==> config.mk <==
export PLATFORM = asap7
export DESIGN_NAME = aidan_mcnay_deser_ctrl_flat
export DESIGN_NICKNAME = d
export VERILOG_FILES = /design/src/rtl/aidan_mcnay_deser_ctrl_if.sv /design/src/rtl/aidan_mcnay_deser_ctrl.sv /design/src/flat_wrapper.sv
export SDC_FILE = /design/constraint.sdc
export NUM_CORES = 1
export LEC_CHECK = 0
export BUFFER_PORTS_ARGS = -buffer_cell BUFx2_ASAP7_75t_R
export CAP_MARGIN = 5
export CORE_ASPECT_RATIO = 1.4
export CORE_MARGIN = 1
export CORE_UTILIZATION = 49
export CORNER = BC
export DETAILED_ROUTE_END_ITERATION = 8
export GPL_TIMING_DRIVEN = 0
export PLACE_DENSITY = 0.8
export SKIP_CTS_REPAIR_TIMING = 1
export SLEW_MARGIN = 25
export SYNTH_ARGS = -nofsm -noshare
export SYNTH_HDL_FRONTEND = slang
export SYNTH_SLANG_ARGS = --single-unit
==> constraint.sdc <==
# times in ps, capacitances in fF
create_clock -name clk -period 180 [get_ports clk]
set_input_delay 18 -clock clk [delete_from_list [all_inputs] [get_ports clk]]
set_output_delay 18 -clock clk [all_outputs]
set_load 5 [all_outputs]
==> src/rtl/aidan_mcnay_deser_ctrl_if.sv <==
// Bus bundle for the deserialiser framing controller.
//
// Groups every non-clock/reset signal of aidan_mcnay_deser_ctrl:
//   ser_val, ser_data, frame_clr : serial bit stream in, plus frame abort
//   sipo_en, sipo_data_in        : shift control/data out to the SIPO
//   sipo_data_out                : SIPO parallel word back in (newest bit at LSB)
//   out_msg, out_val, out_rdy    : captured word offered downstream (val/rdy)
//   busy, overrun                : status (partial word in flight / word dropped)
//
// Modports:
//   master : the controller side (drives sipo_*, out_msg/out_val, status)
//   slave  : the environment side (serial source, SIPO, downstream sink)
interface aidan_mcnay_deser_ctrl_if #(
  parameter int nbits = 16
);
  logic             ser_val;
  logic             ser_data;
  logic             frame_clr;
  logic             sipo_en;
  logic             sipo_data_in;
  logic [nbits-1:0] sipo_data_out;
  logic [nbits-1:0] out_msg;
  logic             out_val;
  logic             out_rdy;
  logic             busy;
  logic             overrun;

  modport master (
    input  ser_val, ser_data, frame_clr, sipo_data_out, out_rdy,
    output sipo_en, sipo_data_in, out_msg, out_val, busy, overrun
  );

  modport slave (
    output ser_val, ser_data, frame_clr, sipo_data_out, out_rdy,
    input  sipo_en, sipo_data_in, out_msg, out_val, busy, overrun
  );
endinterface

==> src/rtl/aidan_mcnay_deser_ctrl.sv <==
// Framing controller wrapped around the SIPO on the prime detector input path.
//
// Forwards each strobed serial bit straight to the SIPO, counts bits, and one
// cycle after the last bit of a word captures the SIPO's parallel output into
// out_msg. The captured word is offered downstream with a val/rdy handshake;
// a completed word that cannot be captured because the previous one is still
// unaccepted is dropped and flagged on the sticky overrun output.
//
// Ports:
//   clk   : system clock, all state updates on the rising edge
//   reset : synchronous, active-high reset
//   bus   : aidan_mcnay_deser_ctrl_if.master (serial in, SIPO control, output
//           handshake and status)
module aidan_mcnay_deser_ctrl #(
  parameter int nbits = 16
) (
  input  logic                      clk,
  input  logic                      reset,
  aidan_mcnay_deser_ctrl_if.master  bus
);

  localparam int CW = (nbits > 1) ? $clog2(nbits) : 1;
  localparam logic [CW-1:0] LAST_BIT = CW'(nbits - 1);

  logic [CW-1:0]    bit_cnt_q, bit_cnt_d;
  logic             pending_q, pending_d;
  logic [nbits-1:0] out_msg_q, out_msg_d;
  logic             out_val_q, out_val_d;
  logic             overrun_q, overrun_d;

  logic             accept;
  logic             capture;
  logic             drop;

  // Bits presented during reset or an abort must not reach the SIPO.
  assign accept           = bus.ser_val & ~bus.frame_clr & ~reset;
  assign bus.sipo_en      = accept;
  assign bus.sipo_data_in = bus.ser_data;

  // In the pending cycle the SIPO still holds the complete word even if a new
  // bit is being shifted this cycle: the capture edge sees pre-shift contents.
  assign capture = pending_q & ~bus.frame_clr & (~out_val_q | bus.out_rdy);
  assign drop    = pending_q & ~bus.frame_clr &  out_val_q & ~bus.out_rdy;

  always_comb begin
    bit_cnt_d = bit_cnt_q;
    pending_d = 1'b0;
    out_msg_d = out_msg_q;
    out_val_d = out_val_q;
    overrun_d = overrun_q | drop;

    // Output register: a capture wins over a plain handshake so that a word
    // accepted on the same edge is immediately replaced without a gap.
    if (capture) begin
      out_msg_d = bus.sipo_data_out;
      out_val_d = 1'b1;
    end else if (out_val_q && bus.out_rdy) begin
      out_val_d = 1'b0;
    end

    if (bus.frame_clr) begin
      bit_cnt_d = '0;
    end else if (accept) begin
      if (bit_cnt_q == LAST_BIT) begin
        bit_cnt_d = '0;
        pending_d = 1'b1;
      end else begin
        bit_cnt_d = bit_cnt_q + CW'(1);
      end
    end
  end

  always_ff @(posedge clk) begin
    if (reset) begin
      bit_cnt_q <= '0;
      pending_q <= 1'b0;
      out_msg_q <= '0;
      out_val_q <= 1'b0;
      overrun_q <= 1'b0;
    end else begin
      bit_cnt_q <= bit_cnt_d;
      pending_q <= pending_d;
      out_msg_q <= out_msg_d;
      out_val_q <= out_val_d;
      overrun_q <= overrun_d;
    end
  end

  assign bus.out_msg = out_msg_q;
  assign bus.out_val = out_val_q;
  assign bus.overrun = overrun_q;
  assign bus.busy    = (bit_cnt_q != '0);

endmodule

==> src/flat_wrapper.sv <==
// flat-port wrapper written by rule: the top's interface ports become plain ports
module aidan_mcnay_deser_ctrl_flat 
#(
  parameter int nbits = 16
)
  (clk, reset, bus_ser_val, bus_ser_data, bus_frame_clr, bus_sipo_data_out, bus_out_rdy, bus_sipo_en, bus_sipo_data_in, bus_out_msg, bus_out_val, bus_busy, bus_overrun);
  aidan_mcnay_deser_ctrl_if #(.nbits(nbits)) bus_i ();
  input  logic clk;
  input  logic reset;
  input wire logic [$bits(bus_i.ser_val)-1:0] bus_ser_val;
  input wire logic [$bits(bus_i.ser_data)-1:0] bus_ser_data;
  input wire logic [$bits(bus_i.frame_clr)-1:0] bus_frame_clr;
  input wire logic [$bits(bus_i.sipo_data_out)-1:0] bus_sipo_data_out;
  input wire logic [$bits(bus_i.out_rdy)-1:0] bus_out_rdy;
  output wire logic [$bits(bus_i.sipo_en)-1:0] bus_sipo_en;
  output wire logic [$bits(bus_i.sipo_data_in)-1:0] bus_sipo_data_in;
  output wire logic [$bits(bus_i.out_msg)-1:0] bus_out_msg;
  output wire logic [$bits(bus_i.out_val)-1:0] bus_out_val;
  output wire logic [$bits(bus_i.busy)-1:0] bus_busy;
  output wire logic [$bits(bus_i.overrun)-1:0] bus_overrun;
  assign bus_i.ser_val = bus_ser_val;
  assign bus_i.ser_data = bus_ser_data;
  assign bus_i.frame_clr = bus_frame_clr;
  assign bus_i.sipo_data_out = bus_sipo_data_out;
  assign bus_i.out_rdy = bus_out_rdy;
  assign bus_sipo_en = bus_i.sipo_en;
  assign bus_sipo_data_in = bus_i.sipo_data_in;
  assign bus_out_msg = bus_i.out_msg;
  assign bus_out_val = bus_i.out_val;
  assign bus_busy = bus_i.busy;
  assign bus_overrun = bus_i.overrun;
  aidan_mcnay_deser_ctrl #(.nbits(nbits)) u_core (.clk(clk), .reset(reset), .bus(bus_i));
endmodule
==> metrics.cfg, run 1 <==
[timing]
slew_headroom = 0.891
min_period_over_period = 0.864
fin_tns_setup_ps = 0
finalHoldViolCount = 0
tightest_slew_ps = 34.9
fmaxAchievable_mhz = 6430
fin_hold_ws_ps = 1.82
slew_viol_final = 0
fin_crit_ps = 156
rsz0062_at_grt = false
fin_skew_ps = 2.41
setup_viol = 0

[yosys]
yosysSeqAreaShare = 0.463
synth.avg_cell_area_um2 = 0.132
synth_warnings = 1
synth_seq_cells = 23
yosys.area.top_type = DFFHQNx1
ys_types = 21
synth_area_leaders = DFFHQNx1 46%, OA211x2 13%, OR3x4 8.1%, INVx1 7.8%, OR3x1 5.4%
yosysTopAreaCellShare = 0.463
netlist_area_um2 = 14.5
syn_inst = 110
syn_nets = 132

[worst_setup_path]
crit_path_start_kind = register
path_cells = AND4x1, INVx1, BUFx2
crit_type = register to primary output
arrival_ps = 138
critPathMaxStageDelay_ps = 52
required_ps = 162
crit_family = flip-flops
end_kind = primary output
critical_path_buf_inv_count = 2
crit_path_top_delay_cell = DFFHQNx1
critical_path.max_fanout = 5

[cells_and_area]
final_cell_mix = 48 x BUFx2, 26 x INVx1, 23 x DFFHQNx1, 16 x OA211x2
drive_gt1_frac = 0.545
syn2layout_area_growth_pct = 32.4
final_net_count = 179
antenna_cells = 0
final_common_cell = BUFx2

[die]
rows = 23
coreArea_um2 = 28.2
dieArea_um2 = 55.6
dieWidth_um = 6.60
ios = 43
die-height_um = 8.43
start_util = 0.515

[clock_network]
cts_tree = done
insertion_delay_ps = 35
cts_root_buffer = BUFx2
cts_buffer_depth = 2
path_clk_slew_ps = 27
cts_made_buffers = 3
htreeDepth = 1
clock_sinks = 23

[drt]
drt-initial-drc-count = 31
route.detailed.drc = 0
via_count = 1107
totalWireLength_um = 285
postRouteAntennaNets = 0
first_pass_iters = 4
vias_per_cell = 5.48
wire_per_inst_um = 1.41

[flow_run]
drv_cap = 0

[power_and_ir_drop]
power.total_uw = 302
power_density_nw_per_um2 = 15700
peakVddDrop_uv = 7380
power.leakage_nw = 13.4

[placed_design]
portBuffers = 41
gp_congestion = 0.516
hpwl_um = 234

[run_status]
status = completed

[grt]
grt_start_max_net_pins = 13
grt_usage = 0.0658
grt.overflow.total = 0
grt_pass1_vias = 1113
grt_pass1_wl_um = 462

[min_path]
hp-class = input port to register

==> flip-flops by register name, indices dropped and copies added, names as in the netlist <==
name	cells
u_core.bit_cnt_q	4
u_core.pending_q	1
u_core.bus.out_msg	16
u_core.bus.out_val	1
u_core.bus.overrun	1
==> worst reg2reg max path, stage delays in order (launching register included) <==
cell and delay (ps):
DFFHQNx1 50, NOR2x2 21, NOR2x1 24, BUFx3 24, OA211x2 21
==> Yosys cell counts <==
cell	n
INVx1	26
DFFHQNx1	23
OA211x2	16
OR3x1	9
OR3x4	9
NOR2x1	4
AND2x2	2
AND3x1	2
AO21x1	2
AOI21x1	2
BUFx2	2
BUFx3	2
BUFx6f	2
OA21x2	2
AND4x1	1
AND5x1	1
AO31x2	1
NOR2x2	1
OR2x2	1
OR3x2	1
OR4x1	1
==> stage by stage <==
step	worst slack (ps)	instance area, µm²	std cells	utilization
detailed placement	30.5	18.8	197	0.668
floorplan	37.0	14.5	110	-
finish	24.4	19.2	202	0.681
CTS	24.6	19.1	201	0.679
global placement	32.3	18.8	197	0.668
global route	20.6	19.2	202	0.681
==> metal layers <==
layer  global-route usage  share of wire  routed length, µm  vias up
M1                      -              -                  -      457
M2                  0.119           0.34                 97      557
M3                  0.138           0.49                139       64
M4                 0.0270          0.081                 23       29
M5                 0.0360          0.081                 23        0
M6                      0              0                  0        0
M7                      0              0                  0        -
==> layout make-up <==
class                      instances  area [µm²]
buffer                             6       0.612
clock buffer                       4       0.292
sequential                        23        6.71
timing repair buffer              42        3.06
multi-input combinational         55        6.04
tap                               46        1.34
inverter                          26        1.14
fill                             161        8.98
==> path summary, 6_finish.rpt <==
path,startpoint,cells past startpoint,slack [ps],to
min,bus_frame_clr,3,2,u_core.pending_q
max,u_core.bit_cnt_q[1],3,24,bus_busy
max reg2reg,u_core.bus.out_val,4,32,u_core.bus.out_msg[13]
min reg2reg,u_core.bus.overrun,1,37,u_core.bus.overrun
==> power by group <==
part | internal (mW) | total, mW | switching (mW)
combinational | 0.0120 | 0.0236 | 0.0117
sequential | 0.192 | 0.193 | 0.000809
clock | 0.0298 | 0.0858 | 0.0560
==> kinds of logic (layout without fill, tap and decap cells) <==
| family | after synthesis | after routing | share of synthesized area |
|---|---|---|---|
| and+or+nand+nor | 32 | 32 | 0.229 |
| AOI/OAI and AO/OA | 23 | 23 | 0.187 |
| DFF | 23 | 23 | 0.463 |
| buffers and inverters | 32 | 78 | 0.121 |
Note: power is estimated with default switching activity, not from simulation.
==> inputs of run 2 (changes only) <==
--- a/config.mk
+++ b/config.mk
@@ -7,7 +7,7 @@
 export LEC_CHECK = 0
 export BUFFER_PORTS_ARGS = -buffer_cell BUFx2_ASAP7_75t_R
 export CAP_MARGIN = 5
-export CORE_ASPECT_RATIO = 1.4
+export CORE_ASPECT_RATIO = 0.7
 export CORE_MARGIN = 1
 export CORE_UTILIZATION = 49
 export CORNER = BC
==> metrics.cfg, run 2 (synthesis gave the netlist of run 1 again) <==
[run_status]
status = completed

[power_and_ir_drop]
power_density_nw_per_um2 = 17700
power.leakage_nw = 13.6
peakVddDrop_uv = 4120
power.total_uw = 336

[placed_design]
gp_congestion = 0.489
portBuffers = 41
hpwl_um = 216
post_dp_cell_area_um2 = 18.4
dpl.cell_count = 183
dp_slack_ps = 31.8

[drt]
via_count = 1129
vias_per_cell = 6.01
first_pass_iters = 2
totalWireLength_um = 271
route.detailed.drc = 0
wire_per_inst_um = 1.44
drt-initial-drc-count = 2
postRouteAntennaNets = 0

[timing]
fin_tns_setup_ps = 0
min_period_over_period = 0.878
slew_viol_final = 0
layout_setup_ws_ps = 22.0
fin_crit_ps = 158
slew_headroom = 0.888
tightest_slew_ps = 36.0
fin_skew_ps = 2.89
finalHoldViolCount = 0
fmaxAchievable_mhz = 6330
rsz0062_at_grt = false
setup_viol = 0

[die]
die-height_um = 6.55
ios = 43
dieWidth_um = 8.50
rows = 16
coreArea_um2 = 27.8
dieArea_um2 = 55.7
start_util = 0.522

[cells_and_area]
antenna_cells = 0
final_net_count = 179
layout.cells.non_filler = 188
largest_register_ffs = 16
drive_gt1_frac = 0.545
final_common_cell = BUFx2
final_cell_mix = 47 x BUFx2, 26 x INVx1, 23 x DFFHQNx1, 16 x OA211x2
fin_area_um2 = 18.9
syn2layout_area_growth_pct = 30.7

[grt]
grt_usage = 0.0648
grt_pass1_vias = 1122
grt.overflow.total = 0
grt_pass1_wl_um = 450
grt_start_max_net_pins = 14

[worst_setup_path]
arrival_ps = 140
crit_path_start_kind = register
critical_path.max_fanout = 5
required_ps = 162
crit_type = register to primary output
end_kind = primary output

[clock_network]
cts_buffer_depth = 2
path_clk_slew_ps = 29
clock_sinks = 23
cts_tree = done
insertion_delay_ps = 36
htreeDepth = 1
cts_made_buffers = 3
cts_root_buffer = BUFx2

[min_path]
hp-class = input port to register

[flow_run]
drv_cap = 0

## run 2: cell count changes in the layout (fill, tap and decap cells not counted)
| cell | before | now |
|---|---|---|
| BUFx12 | 0 | 1 |
| BUFx2 | 48 | 47 |
## run 2: stage by stage
step | hold slack [ps] | utilization
3_5_place_dp | 31.6 | 0.663
5_1_grt | 0.180 | 0.682
3_3_place_gp | 31.4 | 0.663
4_1_cts | -9.83 | 0.680
6_report | 1.23 | 0.682
2_1_floorplan | 12.7 | -
## run 2: report_power, final
group / switching, mW / internal (mW)
Sequential: 0.000772 / 0.192
Combinational: 0.0116 / 0.0120
Clock: 0.0593 / 0.0604
Total: 0.0716 / 0.264
## run 2: area by class of cell
type / count / area, µm²
inverter: 26 / 1.14
timing repair buffer: 42 / 3.06
buffer: 6 / 0.612
fill: 153 / 8.82
sequential: 23 / 6.71
tap: 32 / 0.933
clock buffer: 4 / 0.452
multi-input combinational: 55 / 6.04
## run 2: path summary, 6_finish.rpt
| path | from | endpoint | slack, ps | depth (start not counted) |
|---|---|---|---|---|
| setup / recovery | u_core.bit_cnt_q[1] | bus_busy | 22 | 3 |
| hold / removal | bus_frame_clr | u_core.pending_q | 1 | 3 |
| setup reg to reg | u_core.bus.out_val | u_core.bus.out_msg[14] | 33 | 4 |
| hold reg to reg | u_core.bus.overrun | u_core.bus.overrun | 38 | 1 |
## run 2: metal layers
metal  part of all wire  GRT usage  wire, µm
M2                 0.37      0.131       100
M6                    0          0         0
M4                 0.10     0.0365        27
M5                0.074     0.0315        20
M7                    0          0         0
M3                 0.45      0.121       121
## run 2: worst max-delay path: stages, from the launching register on
cell	delay [ps]
DFFHQNx1	53
AND4x1	25
INVx1	6
BUFx2	19
